**config.mk**
```make
export PLATFORM = asap7
export DESIGN_NAME = spi_master_flat
export DESIGN_NICKNAME = d
export VERILOG_FILES = /design/src/rtl/spi_master_pkg.sv /design/src/rtl/spi_master_if.sv /design/src/rtl/spi_master_clkgen.sv /design/src/rtl/spi_master.sv /design/src/flat_wrapper.sv
export SDC_FILE = /design/constraint.sdc
export NUM_CORES = 1
export LEC_CHECK = 0
export BUFFER_PORTS_ARGS = -buffer_cell BUFx3_ASAP7_75t_R
export CAP_MARGIN = 20
export CORE_MARGIN = 1
export CORE_UTILIZATION = 55
export CORNER = BC
export CTS_BUF_LIST = BUFx4_ASAP7_75t_R BUFx8_ASAP7_75t_R
export DETAILED_ROUTE_END_ITERATION = 12
export GPL_ROUTABILITY_DRIVEN = 0
export PLACE_DENSITY = 0.8
export SLEW_MARGIN = 5
export SYNTH_ARGS = -nofsm -noshare
export SYNTH_HDL_FRONTEND = slang
export SYNTH_SLANG_ARGS = --single-unit
```
**constraint.sdc**
```tcl
# times in ps, capacitances in fF
create_clock -name clk -period 190 [get_ports clk]
set_input_delay 38 -clock clk [delete_from_list [all_inputs] [get_ports clk]]
set_output_delay 38 -clock clk [all_outputs]
set_load 5 [all_outputs]
```
**src/rtl/spi_master_pkg.sv**
```systemverilog
// Shared definitions for the SPI initiator: frame geometry, R/W encoding and FSM states.
package spi_master_pkg;

   localparam int   SPI_ADDRW      = 7;
   localparam int   SPI_DATAW      = 8;
   localparam int   SPI_FRAME_BITS = SPI_ADDRW + 1 + SPI_DATAW;
   localparam logic SPI_READ       = 1'b1;

   typedef enum logic [1:0] {
      ST_IDLE  = 2'd0,
      ST_SHIFT = 2'd1,
      ST_HOLD  = 2'd2,
      ST_DONE  = 2'd3
   } spi_state_e;

endpackage

```
**src/rtl/spi_master_if.sv**
```systemverilog
// Host-side handshake and SPI pin bundle for spi_master.
interface spi_master_if #(
   parameter int ADDRW = 7,
   parameter int DATAW = 8
);
   logic             start;
   logic             rw;
   logic [ADDRW-1:0] addr;
   logic [DATAW-1:0] wdata;
   logic             busy;
   logic             done;
   logic [DATAW-1:0] rdata;
   logic             sclk;
   logic             cs;
   logic             mosi;
   logic             miso;

   modport master (
      input  start, rw, addr, wdata, miso,
      output busy, done, rdata, sclk, cs, mosi
   );

   modport slave (
      output start, rw, addr, wdata, miso,
      input  busy, done, rdata, sclk, cs, mosi
   );
endinterface

```
**src/rtl/spi_master_clkgen.sv**
```systemverilog
// SPI clock generator: toggles sclk every CLKDIV clk cycles while enabled, idles low otherwise.
module spi_master_clkgen #(
   parameter int CLKDIV = 4
) (
   input  logic clk,
   input  logic reset,
   input  logic enable,
   output logic sclk,
   output logic rise_strobe,
   output logic fall_strobe
);
   localparam logic [7:0] RELOAD = 8'(CLKDIV - 1);

   logic [7:0] cnt_q, cnt_d;
   logic       sclk_q, sclk_d;
   logic       tick;

   always_comb begin
      cnt_d  = cnt_q;
      sclk_d = sclk_q;
      tick   = enable && (cnt_q == '0);
      if (!enable) begin
         cnt_d  = RELOAD;
         sclk_d = 1'b0;
      end else if (tick) begin
         cnt_d  = RELOAD;
         sclk_d = !sclk_q;
      end else begin
         cnt_d  = cnt_q - 1'b1;
      end
   end

   // strobes mark the clk edge at which sclk changes, so users act in lockstep
   assign rise_strobe = tick && !sclk_q;
   assign fall_strobe = tick && sclk_q;
   assign sclk        = sclk_q;

   always_ff @(posedge clk) begin
      if (reset) begin
         cnt_q  <= '0;
         sclk_q <= 1'b0;
      end else begin
         cnt_q  <= cnt_d;
         sclk_q <= sclk_d;
      end
   end
endmodule

```
**src/rtl/spi_master.sv**
```systemverilog
// SPI mode-0 initiator: one {addr, rw, data} frame per start, read data captured into rdata.
//   state | meaning
//   IDLE  | cs high, waiting for start
//   SHIFT | cs low, 32 sclk half-periods shifting the frame
//   HOLD  | cs low, sclk low for CLKDIV cycles after the last edge
//   DONE  | one cycle, cs high, done pulse, rdata updated on reads
module spi_master
   import spi_master_pkg::*;
#(
   parameter int CLKDIV = 4,
   parameter int ADDRW  = SPI_ADDRW,
   parameter int DATAW  = SPI_DATAW
) (
   input logic          clk,
   input logic          reset,
   spi_master_if.master bus
);
   localparam int             FRAMEW      = ADDRW + 1 + DATAW;
   localparam int             EDGEW       = $clog2(2 * FRAMEW);
   localparam logic [EDGEW-1:0] LAST_EDGE = EDGEW'(2 * FRAMEW - 1);
   localparam logic [7:0]     HOLD_RELOAD = 8'(CLKDIV - 1);

   spi_state_e       state_q, state_d;
   logic [FRAMEW-1:0] tx_q, tx_d;
   logic [DATAW-1:0]  rx_q, rx_d;
   logic [DATAW-1:0]  rdata_q, rdata_d;
   logic              rw_q, rw_d;
   logic [EDGEW-1:0]  edge_q, edge_d;
   logic [7:0]        hold_q, hold_d;
   logic              sclk, rise, fall;

   spi_master_clkgen #(.CLKDIV(CLKDIV)) u_clkgen (
      .clk         (clk),
      .reset       (reset),
      .enable      (state_q == ST_SHIFT),
      .sclk        (sclk),
      .rise_strobe (rise),
      .fall_strobe (fall)
   );

   always_comb begin
      state_d = state_q;
      tx_d    = tx_q;
      rx_d    = rx_q;
      rdata_d = rdata_q;
      rw_d    = rw_q;
      edge_d  = edge_q;
      hold_d  = hold_q;
      case (state_q)
         ST_IDLE: begin
            if (bus.start) begin
               state_d = ST_SHIFT;
               rw_d    = bus.rw;
               // reads send zeros in the data phase
               tx_d    = {bus.addr, bus.rw, bus.wdata & {DATAW{bus.rw != SPI_READ}}};
               rx_d    = '0;
               edge_d  = '0;
            end
         end
         ST_SHIFT: begin
            if (rise) begin
               rx_d   = {rx_q[DATAW-2:0], bus.miso};
               edge_d = edge_q + 1'b1;
            end
            if (fall) begin
               if (edge_q == LAST_EDGE) begin
                  state_d = ST_HOLD;
                  tx_d    = '0;
                  edge_d  = '0;
                  hold_d  = HOLD_RELOAD;
               end else begin
                  tx_d   = {tx_q[FRAMEW-2:0], 1'b0};
                  edge_d = edge_q + 1'b1;
               end
            end
         end
         ST_HOLD: begin
            if (hold_q == '0) begin
               state_d = ST_DONE;
               if (rw_q == SPI_READ) rdata_d = rx_q;
            end else begin
               hold_d = hold_q - 1'b1;
            end
         end
         ST_DONE: state_d = ST_IDLE;
         default: state_d = ST_IDLE;
      endcase
   end

   always_ff @(posedge clk) begin
      if (reset) begin
         state_q <= ST_IDLE;
         tx_q    <= '0;
         rx_q    <= '0;
         rdata_q <= '0;
         rw_q    <= 1'b0;
         edge_q  <= '0;
         hold_q  <= '0;
      end else begin
         state_q <= state_d;
         tx_q    <= tx_d;
         rx_q    <= rx_d;
         rdata_q <= rdata_d;
         rw_q    <= rw_d;
         edge_q  <= edge_d;
         hold_q  <= hold_d;
      end
   end

   assign bus.cs    = !((state_q == ST_SHIFT) || (state_q == ST_HOLD));
   assign bus.busy  = (state_q == ST_SHIFT) || (state_q == ST_HOLD);
   assign bus.done  = (state_q == ST_DONE);
   assign bus.rdata = rdata_q;
   assign bus.sclk  = sclk;
   assign bus.mosi  = tx_q[FRAMEW-1];
endmodule
```
**src/flat_wrapper.sv**
```systemverilog
// flat-port wrapper written by rule: the top's interface ports become plain ports
module spi_master_flat import spi_master_pkg::*;
#(
   parameter int CLKDIV = 4,
   parameter int ADDRW  = SPI_ADDRW,
   parameter int DATAW  = SPI_DATAW
)
  (clk, reset, bus_start, bus_rw, bus_addr, bus_wdata, bus_miso, bus_busy, bus_done, bus_rdata, bus_sclk, bus_cs, bus_mosi);
  spi_master_if #(.ADDRW(ADDRW), .DATAW(DATAW)) bus_i ();
  input logic clk;
  input logic reset;
  input wire logic [$bits(bus_i.start)-1:0] bus_start;
  input wire logic [$bits(bus_i.rw)-1:0] bus_rw;
  input wire logic [$bits(bus_i.addr)-1:0] bus_addr;
  input wire logic [$bits(bus_i.wdata)-1:0] bus_wdata;
  input wire logic [$bits(bus_i.miso)-1:0] bus_miso;
  output wire logic [$bits(bus_i.busy)-1:0] bus_busy;
  output wire logic [$bits(bus_i.done)-1:0] bus_done;
  output wire logic [$bits(bus_i.rdata)-1:0] bus_rdata;
  output wire logic [$bits(bus_i.sclk)-1:0] bus_sclk;
  output wire logic [$bits(bus_i.cs)-1:0] bus_cs;
  output wire logic [$bits(bus_i.mosi)-1:0] bus_mosi;
  assign bus_i.start = bus_start;
  assign bus_i.rw = bus_rw;
  assign bus_i.addr = bus_addr;
  assign bus_i.wdata = bus_wdata;
  assign bus_i.miso = bus_miso;
  assign bus_busy = bus_i.busy;
  assign bus_done = bus_i.done;
  assign bus_rdata = bus_i.rdata;
  assign bus_sclk = bus_i.sclk;
  assign bus_cs = bus_i.cs;
  assign bus_mosi = bus_i.mosi;
  spi_master #(.CLKDIV(CLKDIV), .ADDRW(ADDRW), .DATAW(DATAW)) u_core (.clk(clk), .reset(reset), .bus(bus_i));
endmodule
```
* After elaboration in Yosys (flattened, before gate mapping)
Cells that the tools add are included.
** Operators by class
- Add/sub/neg operators :: 3
- Bitwise gates (word level) :: 3
- Reductions and logical operators :: 20
- Equal/unequal tests :: 11
- Multiplexer cells :: 23
** Operators with widths (count)
- $mux 16 :: 3
- $mux 8 :: 5
- $pmux 16 s2 :: 1
- $pmux 8 s2 :: 2
- $mux 5 :: 4
- $logic_not 8->1 :: 2
- $sub 8x1->8 const B :: 2
- $mux 2 :: 6
- $reduce_and 3->1 :: 4
- $pmux 5 s2 :: 1
- $and 8x8->8 :: 1
- $ne 2x1->1 const B :: 4
- $pmux 2 s4 :: 1
- $reduce_and 4->1 :: 2
- $add 5x1->5 const B :: 1
- $eq 5x5->1 const B :: 1
- $eq 2x2->1 const B :: 2
- $ne 2x2->1 const B :: 2
- $reduce_bool 2->1 :: 2
- $logic_and 1x1->1 :: 3
- $ne 3x1->1 const B :: 1
- $reduce_or 3->1 :: 1
- $eq 2x1->1 const B :: 1
- $logic_not 1->1 :: 2
- 5 further kinds :: 6
** Word-level totals
- Bits in registers :: 57
- Logic and storage cells :: 70
- Output and inout port bits :: 13

* Logic depth before layout (Yosys ltp)
Gate-level depths: netlist (run 1).
- Depth in word-level cells :: 6
- Mapped depth :: 8
- Gate-level depth less buffers :: 5

* Modules after synthesis
A second synthesis (run 1) with hierarchy kept.
** Second synthesis, totals
- Cell total of the unflattened synthesis :: 325
- Area total of the unflattened synthesis :: 42.457 µm²
** Modules (own cells, without submodules)
- spi_master :: times used 1, area each 36.348 µm², sequential area each 13.997 µm², cells each 283
- spi_master_clkgen :: times used 1, area each 6.109 µm², sequential area each 2.624 µm², cells each 42

* Worst setup path before layout (run 1)
OpenSTA, ideal clock, no wires.
- Path kind :: register to register
- Start :: register u_core.u_clkgen.cnt_q[0]
- End :: register u_core.rx_q[0]
- Slack :: -14.2 ps
- Setup time :: 15.2 ps
- Data arrival time :: 189.0 ps
- Required time :: 174.8 ps
- Cell stages (with the launch flop) :: 6
- Path through :: DFFHQNx1 -> AND5x2 -> AND4x1 -> AO21x1 -> AND4x1 -> AO21x1
** On the way
- Cells in the longest elaborated chain, start to end :: 5
** Ends and longest elaborated chain
- start, declared :: line spi_master_clkgen.sv:14 : logic [7:0] cnt_q, cnt_d;
- start signal, assigned :: line spi_master_clkgen.sv:43 : cnt_q <= cnt_d;
- $logic_not 8->1 :: line spi_master_clkgen.sv:21 : tick = enable && (cnt_q == '0);
- $logic_and 1x1->1 :: line spi_master_clkgen.sv:21
- $logic_and 1x1->1 :: line spi_master_clkgen.sv:34 : assign rise_strobe = tick && !sclk_q;
- $ne 2x1->1 (no line)
- $reduce_and 3->1 (no line)
- end signal, assigned :: line spi_master.sv:102 : rx_q <= rx_d;
- end, declared :: line spi_master.sv:25 : logic [DATAW-1:0] rx_q, rx_d;
No other way between the ends.
A chain may end at the register's enable or synchronous reset.

* Final worst setup path (run 1)
- Start :: register u_core.state_q[1]
- End :: output bus_busy
** On the way
- Cells in the longest elaborated chain, start to end :: 2
- Elaborated cells between the ends (all ways) :: 3
- Those cells by class :: 2 x eq/ne; 1 x reduce/logical
** Ends and longest elaborated chain
- start, declared :: line spi_master.sv:23 : spi_state_e state_q, state_d;
- start signal, assigned :: line spi_master.sv:100 : state_q <= state_d;
- $eq 2x1->1 or $eq 2x2->1 (tied branches) :: line spi_master.sv:111 : assign bus.busy = (state_q == ST_SHIFT) || (state_q == ST_HOLD);
- $logic_or 1x1->1 * :: line spi_master.sv:111
- end, declared :: line flat_wrapper.sv:17 : output wire logic [$bits(bus_i.busy)-1:0] bus_busy;
Every way passes the cells marked *; elsewhere a longest branch is shown, timed or not.

==> metrics, run 1 <==
status=finished with violations; failing checks=setup timing; library cells used by synthesis=32; sequential fraction of the synthesis area=just over 40%; Worst-Margin Slew=61.8 ps; I/O pin total=33; Pleak=34.5 nW; Power Density=30,700 mW/mm^2; vias in the first global route=~2,800; worst r2r path cells=7; commonest cells after routing, fill and taps aside=BUFx3, DFFHQNx1, INVx1; dpl ws=a little under 6 ps; DR vias=a little over 3,000; RSZ-0062 raised after global routing=true; H-Tree Depth=3; antenna-violating nets left=0; Worst Skew=roughly 2.5 ps; final hold vios=0; CP Cell Sequence=BUFx6f, NAND2x2, AND2x4, INVx2, BUFx6f; # clock sinks=between 50 and 60; Die Ht=approximately 11 um; max_cap viols=0; first-pass GRT wire length=between 1 and 1.5 mm; Peak supply drop=roughly 7.0 mV; CTS tree=built; Vias/cell=~6.9; critical path arrival=160 ps; clock latency on the worst-skew pair=45 ps; mapped cell area=slightly above 40 um^2; WL/cell=1.65 um; Setup TNS Final=-13.5 ps; maximum clock frequency=5.06 GHz; Critical Path Stages=5; Rel. slew slack=between 80% and 90%; Finished Cell Area=49.5 um^2; synth warn=1; Port-buffer cells=32; CP Capture Type=output port; syn_nets=330; CTS root buffer=BUFx4; Final Non-Filler Cells=~440; HPWL after detailed placement=514 um; crit-path max cell delay=slightly above 50 ps; number of hold buffers added after cts=0; total placed instance area=approximately 46 um^2; Clock transition at path regs=between 15 and 20 ps; Rows=31; clock buffer depth=2; remaining global-route overflow=0; dpl cells=416; largest net degree at the start of global routing=24; Bufs and invs on worst path=3; Core ar.=just over 70 um^2; drt first pass iters=5; # nets final=395; CP max stage cell=DFFHQNx2; crit path kind=flip-flop to output port; Hold Crit Class=input port to flip-flop; CP Launch Type=flip-flop; DRT Wirelength=729 um; largest cells by area after synthesis=DFFHQNx1, AND3x1, AO21x1; overall routing resource usage=between 8 and 9%; number of remaining DRC errors=0; crit path time final=slightly below 200 ps; post-synth top area cell=DFFHQNx1; Yosys reg bits=57; DR iter-0 viols=67; Die Wd=approximately 11 um; period utilisation layout=104%; Area Growth Syn to Fin=23.0%; Synth top area share=41.3%; crit path max fanout=3; final setup fails=3; Most Frequent Cell on Critical Path=BUFx6f; Hold Path Cell Cnt=3; starting density of the core=~57%; max-slew violations=0; Num CTS Buffers=9; Worst EP required=152 ps; Top Family by Delay on Critical Path=flip-flops; commonest non-fill, non-tap cell in the layout=BUFx3; die area=roughly 110 um^2; layout cell share with drive strength beyond 1=about two fifths; synthesized netlist cell count=between 300 and 400; slack of the critical path=-7.68 ps; Syn Area/Cell=between 0.1 and 0.15 um^2; diode count=0
==> routing by layer <==
metal  routed length [um]  track usage (%)
M4                     71             2.26
M7                      0                0
M5                     33             3.61
M6                      1                0
M2                    269             18.0
M3                    353             16.2
==> logic make-up (layout without fill, tap and decap cells) <==
family / after synthesis / in the layout / synth area share, %
xor gates and xnor gates: 3 / 3 / 1.20
DFF: 57 / 57 / 41.3
and+or+nand+nor: 100 / 101 / 23.4
buffers and inverters: 59 / 128 / 8.45
AOI/OAI and AO/OA: 91 / 91 / 25.7
==> tightest hold or removal path, cell delays in order <==
cell    delay (ps)
BUFx3           10
AND4x1          10
AO21x1          12
==> registers in the layout, summed over array words and instances (netlist names) <==
| signal | flops |
|---|---|
| u_core.edge_q | 5 |
| u_core.u_clkgen.sclk | 1 |
| u_core.tx_q | 16 |
| u_core.bus.rdata | 8 |
| u_core.u_clkgen.cnt_q | 8 |
| u_core.rw_q | 1 |
| u_core.rx_q | 8 |
| u_core.state_q | 2 |
| u_core.hold_q | 8 |
==> area by class of cell <==
class / count / area, um^2
well taps: 62 / 1.81
multi-input cells: 195 / 20.6
inverters: 38 / 1.72
repair buffers: 74 / 7.23
fillers: 355 / 21.5
clock inverters: 6 / 0.408
clock buffers: 10 / 1.02
flip-flops and latches: 57 / 16.7
==> what timing repair did <==
| item | CTS | global route |
|---|---|---|
| setup endpoints to repair | 3 | 10 |
| gates cloned | 0 | 1 |
| setup buffers | 8 | 3 |
| pin swaps | 3 | 4 |
| resized for setup | 14 | 7 |
==> synthesized netlist by cell type <==
library cell and count:
AO32x1 1, BUFx3 3, NAND2x2 1, AND3x1 34, AND4x2 2, AOI211x1 5
AND2x2 11, AOI21x1 10, NAND2x1 18, AO32x2 1, OR2x2 1, BUFx2 16
OR3x1 4, OAI21x1 3, DFFHQNx1 57, INVx1 37, OA211x2 10, AND5x1 2
OR5x1 1, AO21x1 34, XNOR2x2 3, BUFx6f 2, OR3x4 1, INVx2 1
NOR2x1 15, AND4x1 3, OR4x1 5, AO221x1 15, AND5x2 1, NAND3x1 1
OA221x2 1, OA21x2 11
==> path summary, 6_finish.rpt <==
path | end | slack, ps | startpoint
worst max-delay path | bus_busy | -8 | u_core.state_q[1]
worst min-delay path | u_core.rx_q[0] | 13 | bus_miso
worst max register to register | u_core.hold_q[0] | -0.1 | u_core.state_q[1]
worst min register to register | u_core.hold_q[7] | 37 | u_core.hold_q[7]
==> where the power goes <==
group / switching, mW / internal [mW]
combinational: 0.322 / 0.313
clock: 0.174 / 0.138
sequential: 0.0255 / 0.546
==> metrics by stage <==
step,power [mW],hold WS (ps),utilization [%]
floorplan,1.04,34.8,-
CTS,1.50,11.9,68.8
detailed placement,1.15,36.5,65.3
global placement,1.15,36.5,65.3
finish,1.52,13.0,69.7
global route,1.56,11.9,69.7
No activity file was read; power rests on OpenSTA's default activity.
==> run 2: changes to the inputs <==
--- a/config.mk
+++ b/config.mk
@@ -8,12 +8,12 @@
 export BUFFER_PORTS_ARGS = -buffer_cell BUFx3_ASAP7_75t_R
 export CAP_MARGIN = 20
 export CORE_MARGIN = 1
-export CORE_UTILIZATION = 55
+export CORE_UTILIZATION = 60
 export CORNER = BC
 export CTS_BUF_LIST = BUFx4_ASAP7_75t_R BUFx8_ASAP7_75t_R
 export DETAILED_ROUTE_END_ITERATION = 12
 export GPL_ROUTABILITY_DRIVEN = 0
-export PLACE_DENSITY = 0.8
+export PLACE_DENSITY = 0.83
 export SLEW_MARGIN = 5
 export SYNTH_ARGS = -nofsm -noshare
 export SYNTH_HDL_FRONTEND = slang
==> constraint.sdc (replaced) <==
# times in ps, capacitances in fF
create_clock -name clk -period 215 [get_ports clk]
set_input_delay 43 -clock clk [delete_from_list [all_inputs] [get_ports clk]]
set_output_delay 43 -clock clk [all_outputs]
set_load 5 [all_outputs]
==> metrics, run 2 (synthesized netlist as in run 1, its figures left out) <==
status=finished, final reports clean; final hold vios=0; dpl ws=around 16 ps; CP max stage cell=DFFHQNx2; antenna-violating nets left=0; HPWL after detailed placement=approximately 500 um; crit path time final=210 ps; DR iter-0 viols=approximately 110; starting density of the core=between 60 and 70%; DRT Wirelength=slightly below 700 um; Die Ht=10.2 um; Hold Crit Class=input port to flip-flop; clock latency on the worst-skew pair=about 45 ps; vias in the first global route=roughly 2,700; Core ar.=between 60 and 70 um^2; CP Cell Sequence=NAND2x2, AND2x2, INVx1, BUFx3; crit path max fanout=7; M3 Usage GRT=between 15 and 20%; # nets final=~370; Die Wd=10.2 um; combinational power share=roughly 37%; remaining global-route overflow=0; number of remaining DRC errors=0; max-slew violations=0; commonest cells after routing, fill and taps aside=DFFHQNx1, BUFx3, INVx1; DR vias=between 2,000 and 3,000; Vias/cell=approximately 7; CTS root buffer=BUFx4; Port-buffer cells=32; slack of the critical path=slightly below 5 ps; commonest non-fill, non-tap cell in the layout=DFFHQNx1; Clock Power Share=between 20% and 30%; Top Family by Delay on Critical Path=flip-flops; period utilisation layout=97.8%; WL/cell=1.65 um; Bufs and invs on worst path=2; Clock transition at path regs=15 ps; H-Tree Depth=3; die area=around 100 um^2; Worst-Margin Slew=~72 ps; diode count=0; M4 Use GR=around 3.2%; Pint=around 0.86 mW; layout cell share with drive strength beyond 1=between 30% and 40%; largest net degree at the start of global routing=19; Reg with most FFs=u_core.tx_q; maximum clock frequency=4.76 GHz; M2 Use GR=19.6%; drt first pass iters=4; Layout Utilization=between 70% and 80%; number of hold buffers added after cts=0; Worst EP required=around 170 ps; max_cap viols=0; Largest register FFs=16; Sw Pwr=between 0.4 and 0.5 mW; CP Capture Type=output port; final setup fails=0; CP Launch Type=flip-flop; crit-path max cell delay=roughly 55 ps; Pwr Total=around 1.3 mW; Num CTS Buffers=9; most crowded layer after global routing=M2; overall routing resource usage=8.63%; first-pass GRT wire length=~1.2 mm; Setup TNS Final=0 ps; I/O pin total=33; Rows=30; Power Density=approximately 28,000 mW/mm^2; Rel. slew slack=between 70 and 80%; Area Growth Syn to Fin=15.7%; Peak supply drop=6.54 mV; clock buffer depth=2; Seq pwr share=just under 40%; switch share=33.3%; CTS tree=built; Pleak=between 20 and 30 nW; crit path kind=flip-flop to output port; critical path arrival=167 ps; Worst Skew=approximately 2.9 ps; # clock sinks=57
-- run 2: cell count changes in the layout (fill, tap and decap cells not counted), sizes merged --
cell	change
BUF	-19
INV	-3
NAND2	-1
-- run 2: worst paths after layout --
kind / startpoint / endpoint / slack, ps / cells past startpoint
setup / recovery: u_core.state_q[1] / bus_busy / 5 / 4
hold / removal: reset / u_core.edge_q[3] / 14 / 2
setup reg to reg: u_core.u_clkgen.cnt_q[2] / u_core.rx_q[0] / 17 / 5
hold reg to reg: u_core.hold_q[7] / u_core.hold_q[7] / 37 / 1
-- run 2: repair_timing --
item,CTS,global route
endpoints found under the setup margin,2,1
hold endpoints to repair,0,0
setup buffers,2,0
gates resized for setup,4,1
gates cloned,0,0
pin swaps,0,0
-- run 2: final cells by class --
type                    instances  area (um^2)
clock buffers                  13         1.40
flip-flops and latches         57         16.7
multi-input cells             194         20.3
repair buffers                 52         4.55
clock inverters                 3        0.190
inverters                      38         1.69
fillers                       352         19.5
well taps                      60         1.75
-- run 2: metrics by stage --
step / instances / hold slack (ps) / cell area, um^2
detailed placement: 399 / 36.3 / 44.6
global route: 417 / 13.9 / 46.5
CTS: 417 / 14.8 / 46.5
finish: 417 / 14.4 / 46.5
global placement: 399 / 36.7 / 44.6
floorplan: 310 / 34.8 / 40.2
-- run 2: power by group through the flow --
stage,registers (mW),logic [mW],clock network [mW]
floorplan,0.513,0.395,0
global placement,0.522,0.457,0
detailed placement,0.523,0.461,0
CTS,0.508,0.475,0.303
global route,0.510,0.498,0.318
finish,0.508,0.479,0.302
-- run 2: worst reg2reg max path: stages (launching register included) --
cell	delay (ps)
DFFHQNx1	47
AND5x2	35
AND4x1	38
AO21x1	33
AND4x1	25
AO21x1	12
-- run 2: metal layers --
layer	wire length (um)	share of wire [%]
M4	65	9.5
M2	266	39
M7	0	0
M5	19	2.8
M6	0	0
M3	336	49
==> run 3: changes to the inputs <==
--- a/config.mk
+++ b/config.mk
@@ -8,13 +8,15 @@
 export BUFFER_PORTS_ARGS = -buffer_cell BUFx3_ASAP7_75t_R
 export CAP_MARGIN = 20
 export CORE_MARGIN = 1
-export CORE_UTILIZATION = 60
+export CORE_UTILIZATION = 61
 export CORNER = BC
 export CTS_BUF_LIST = BUFx4_ASAP7_75t_R BUFx8_ASAP7_75t_R
 export DETAILED_ROUTE_END_ITERATION = 12
 export GPL_ROUTABILITY_DRIVEN = 0
-export PLACE_DENSITY = 0.83
+export PLACE_DENSITY = 0.84
 export SLEW_MARGIN = 5
 export SYNTH_ARGS = -nofsm -noshare
 export SYNTH_HDL_FRONTEND = slang
+export SYNTH_HIERARCHICAL = 1
+export SYNTH_MINIMUM_KEEP_SIZE = 0
 export SYNTH_SLANG_ARGS = --single-unit
==> metrics, run 3 <==
Die Wd=slightly above 10 um; library cells used by synthesis=32; Rel. slew slack=~84%; largest net degree at the start of global routing=22; max_cap viols=0; Rows=30; Synth top cells by count=DFFHQNx1, INVx1, OA211x2, AO21x1, NOR2x1; Vias/cell=~7.1; status=finished with violations; post-synth top area cell=DFFHQNx1; DRT Wirelength=between 700 and 800 um; DR vias=around 3,200; crit-path max cell delay=about 43 ps; Area Growth Syn to Fin=21.9%; Pleak=~34 nW; M4 Use GR=approximately 3.4%; clock buffer depth=2; crit path kind=flip-flop to flip-flop; CP Cell Sequence=AND5x2, AND5x2, AND2x4, NOR3x2, AO211x2, OR5x1, AOI211x1; first-pass GRT wire length=1.31 mm; crit path max fanout=3; CTS root buffer=BUFx4; H-Tree Depth=3; Hold Crit Class=input port to flip-flop; Die Ht=10.3 um; clock latency on the worst-skew pair=~45 ps; # nets final=408; Power Density=around 17,000 mW/mm^2; Peak supply drop=4.50 mV; commonest cells after routing, fill and taps aside=BUFx3, DFFHQNx1, INVx1; Reg with most FFs=u_core/tx_q; drt first pass iters=4; Port-buffer cells=32; commonest non-fill, non-tap cell in the layout=BUFx3; synthesized netlist cell count=325; CTS tree=built; Syn Area/Cell=~0.13 um^2; vias in the first global route=around 3,000; RSZ-0062 raised after global routing=true; layout cell share with drive strength beyond 1=a little over two fifths; Bufs and invs on worst path=0; CP max stage cell=DFFHQNx2; total placed instance area=~49 um^2; M2 Use GR=roughly a fifth; Pwr Total=between 0.8 and 0.9 mW; die area=~110 um^2; CP Capture Type=flip-flop; I/O pin total=33; HPWL after detailed placement=approximately 550 um; M3 Usage GRT=approximately 18%; WL/cell=approximately 1.7 um; final hold vios=0; failing checks=setup timing; Synth async-reset ratio=0%; Yosys reg bits=between 50 and 60; mapped cell area=about 42 um^2; top-count cell post-synth=DFFHQNx1; largest cells by area after synthesis=DFFHQNx1, OA211x2, INVx1; # clock sinks=57; Worst EP required=approximately 250 ps; starting density of the core=a little over three fifths; number of remaining DRC errors=0; critical path arrival=about 250 ps; Largest register FFs=16; overall routing resource usage=~9%; Clock transition at path regs=roughly 15 ps; Core ar.=about 67 um^2; diode count=0; CP Launch Type=flip-flop; Num CTS Buffers=9; most crowded layer after global routing=M2; sequential fraction of the synthesis area=39.1%; maximum clock frequency=approximately 4.6 GHz; final setup fails=2; most common flop cell mapped by yosys=DFFHQNx1; Most Frequent Cell on Critical Path=AND5x2; Top Family by Delay on Critical Path=simple AND/OR/NAND/NOR gates; slack of the critical path=-1.67 ps; period utilisation layout=101%; syn_nets=345; max-slew violations=0; Fill cells=about 310; Synth top area share=between 30 and 40%; Worst-Margin Slew=~52 ps; synth warn=34; antenna-violating nets left=0; remaining global-route overflow=0; Worst Skew=roughly 2.6 ps; crit path time final=between 200 and 250 ps; DR iter-0 viols=123; Finished Cell Area=roughly 52 um^2
-- run 3: cell count changes after synthesis, moves of 7 or more --
cell / delta
NAND2x1: -10
AO32x1: +9
AO21x1: -11
AND3x1: -19
AOI221x1: +7
AO221x1: -15
INVx1: +17
OA211x2: +21
-- run 3: timing repair --
item	4_1_cts	5_1_grt
setup endpoints to repair	3	27
setup buffers	5	5
cloned	2	0
gates resized for setup	8	3
pin swaps	4	5
hold buffers	0	0
-- run 3: cells by family after synthesis --
logic type,share of synthesized area [%]
AOI/OAI and AO/OA,29.7
xor gates and xnor gates,1.89
buffers and inverters,8.72
DFF,39.1
and+or+nand+nor,20.5
-- run 3: path summary, 6_finish.rpt --
kind	startpoint	slack, ps	cells after the start	endpoint
worst max register to register	u_core/u_clkgen/cnt_q[0]	-2	7	u_core/edge_q[4]
worst max-delay path	u_core/u_clkgen/cnt_q[0]	-2	7	u_core/edge_q[4]
worst min register to register	u_core/tx_q[9]	42	1	u_core/tx_q[9]
worst min-delay path	bus_miso	21	3	u_core/rx_q[0]
-- run 3: cell type report --
class	count	area, um^2	area share [%]
well taps	60	1.75	3.38
inverters	55	2.52	4.87
flip-flops and latches	57	16.7	32.2
clock inverters	3	0.175	0.338
repair buffers	69	6.50	12.6
multi-input cells	196	22.7	43.8
clock buffers	13	1.47	2.85
-- run 3: where the power goes --
part	switching (mW)	internal (mW)
sequential	0.0110	0.420
clock	0.145	0.167
combinational	0.0745	0.0805
total	0.231	0.667
-- run 3: worst reg2reg max path, stage delays in order, from the launching register on --
cell and delay (ps):
DFFHQNx2 43, AND5x2 32, AND5x2 32, AND2x4 19, NOR3x2 12, AO211x2 19, OR5x1 36, AOI211x1 12
-- run 3: metrics by stage --
| stage | utilization [%] | setup TNS, ps | setup WS [ps] | hold WS, ps | cells |
|---|---|---|---|---|---|
| finish | 76.8 | -3.13 | -1.67 | 21.4 | 453 |
| global route | 76.8 | -26.2 | -5.92 | 19.9 | 453 |
| CTS | 76.1 | -1.89 | -0.935 | 20.0 | 448 |
| detailed placement | 72.3 | 0 | 0.173 | 41.0 | 425 |
| global placement | 72.3 | 0 | 3.24 | 41.3 | 425 |
| floorplan | - | -217 | -15.1 | 39.8 | 325 |
-- run 3: per-layer routing --
metal	share of wire, %	wire [um]
M3	48	383
M6	0	0
M4	9.0	71
M2	39	309
M7	0	0
M5	3.2	25
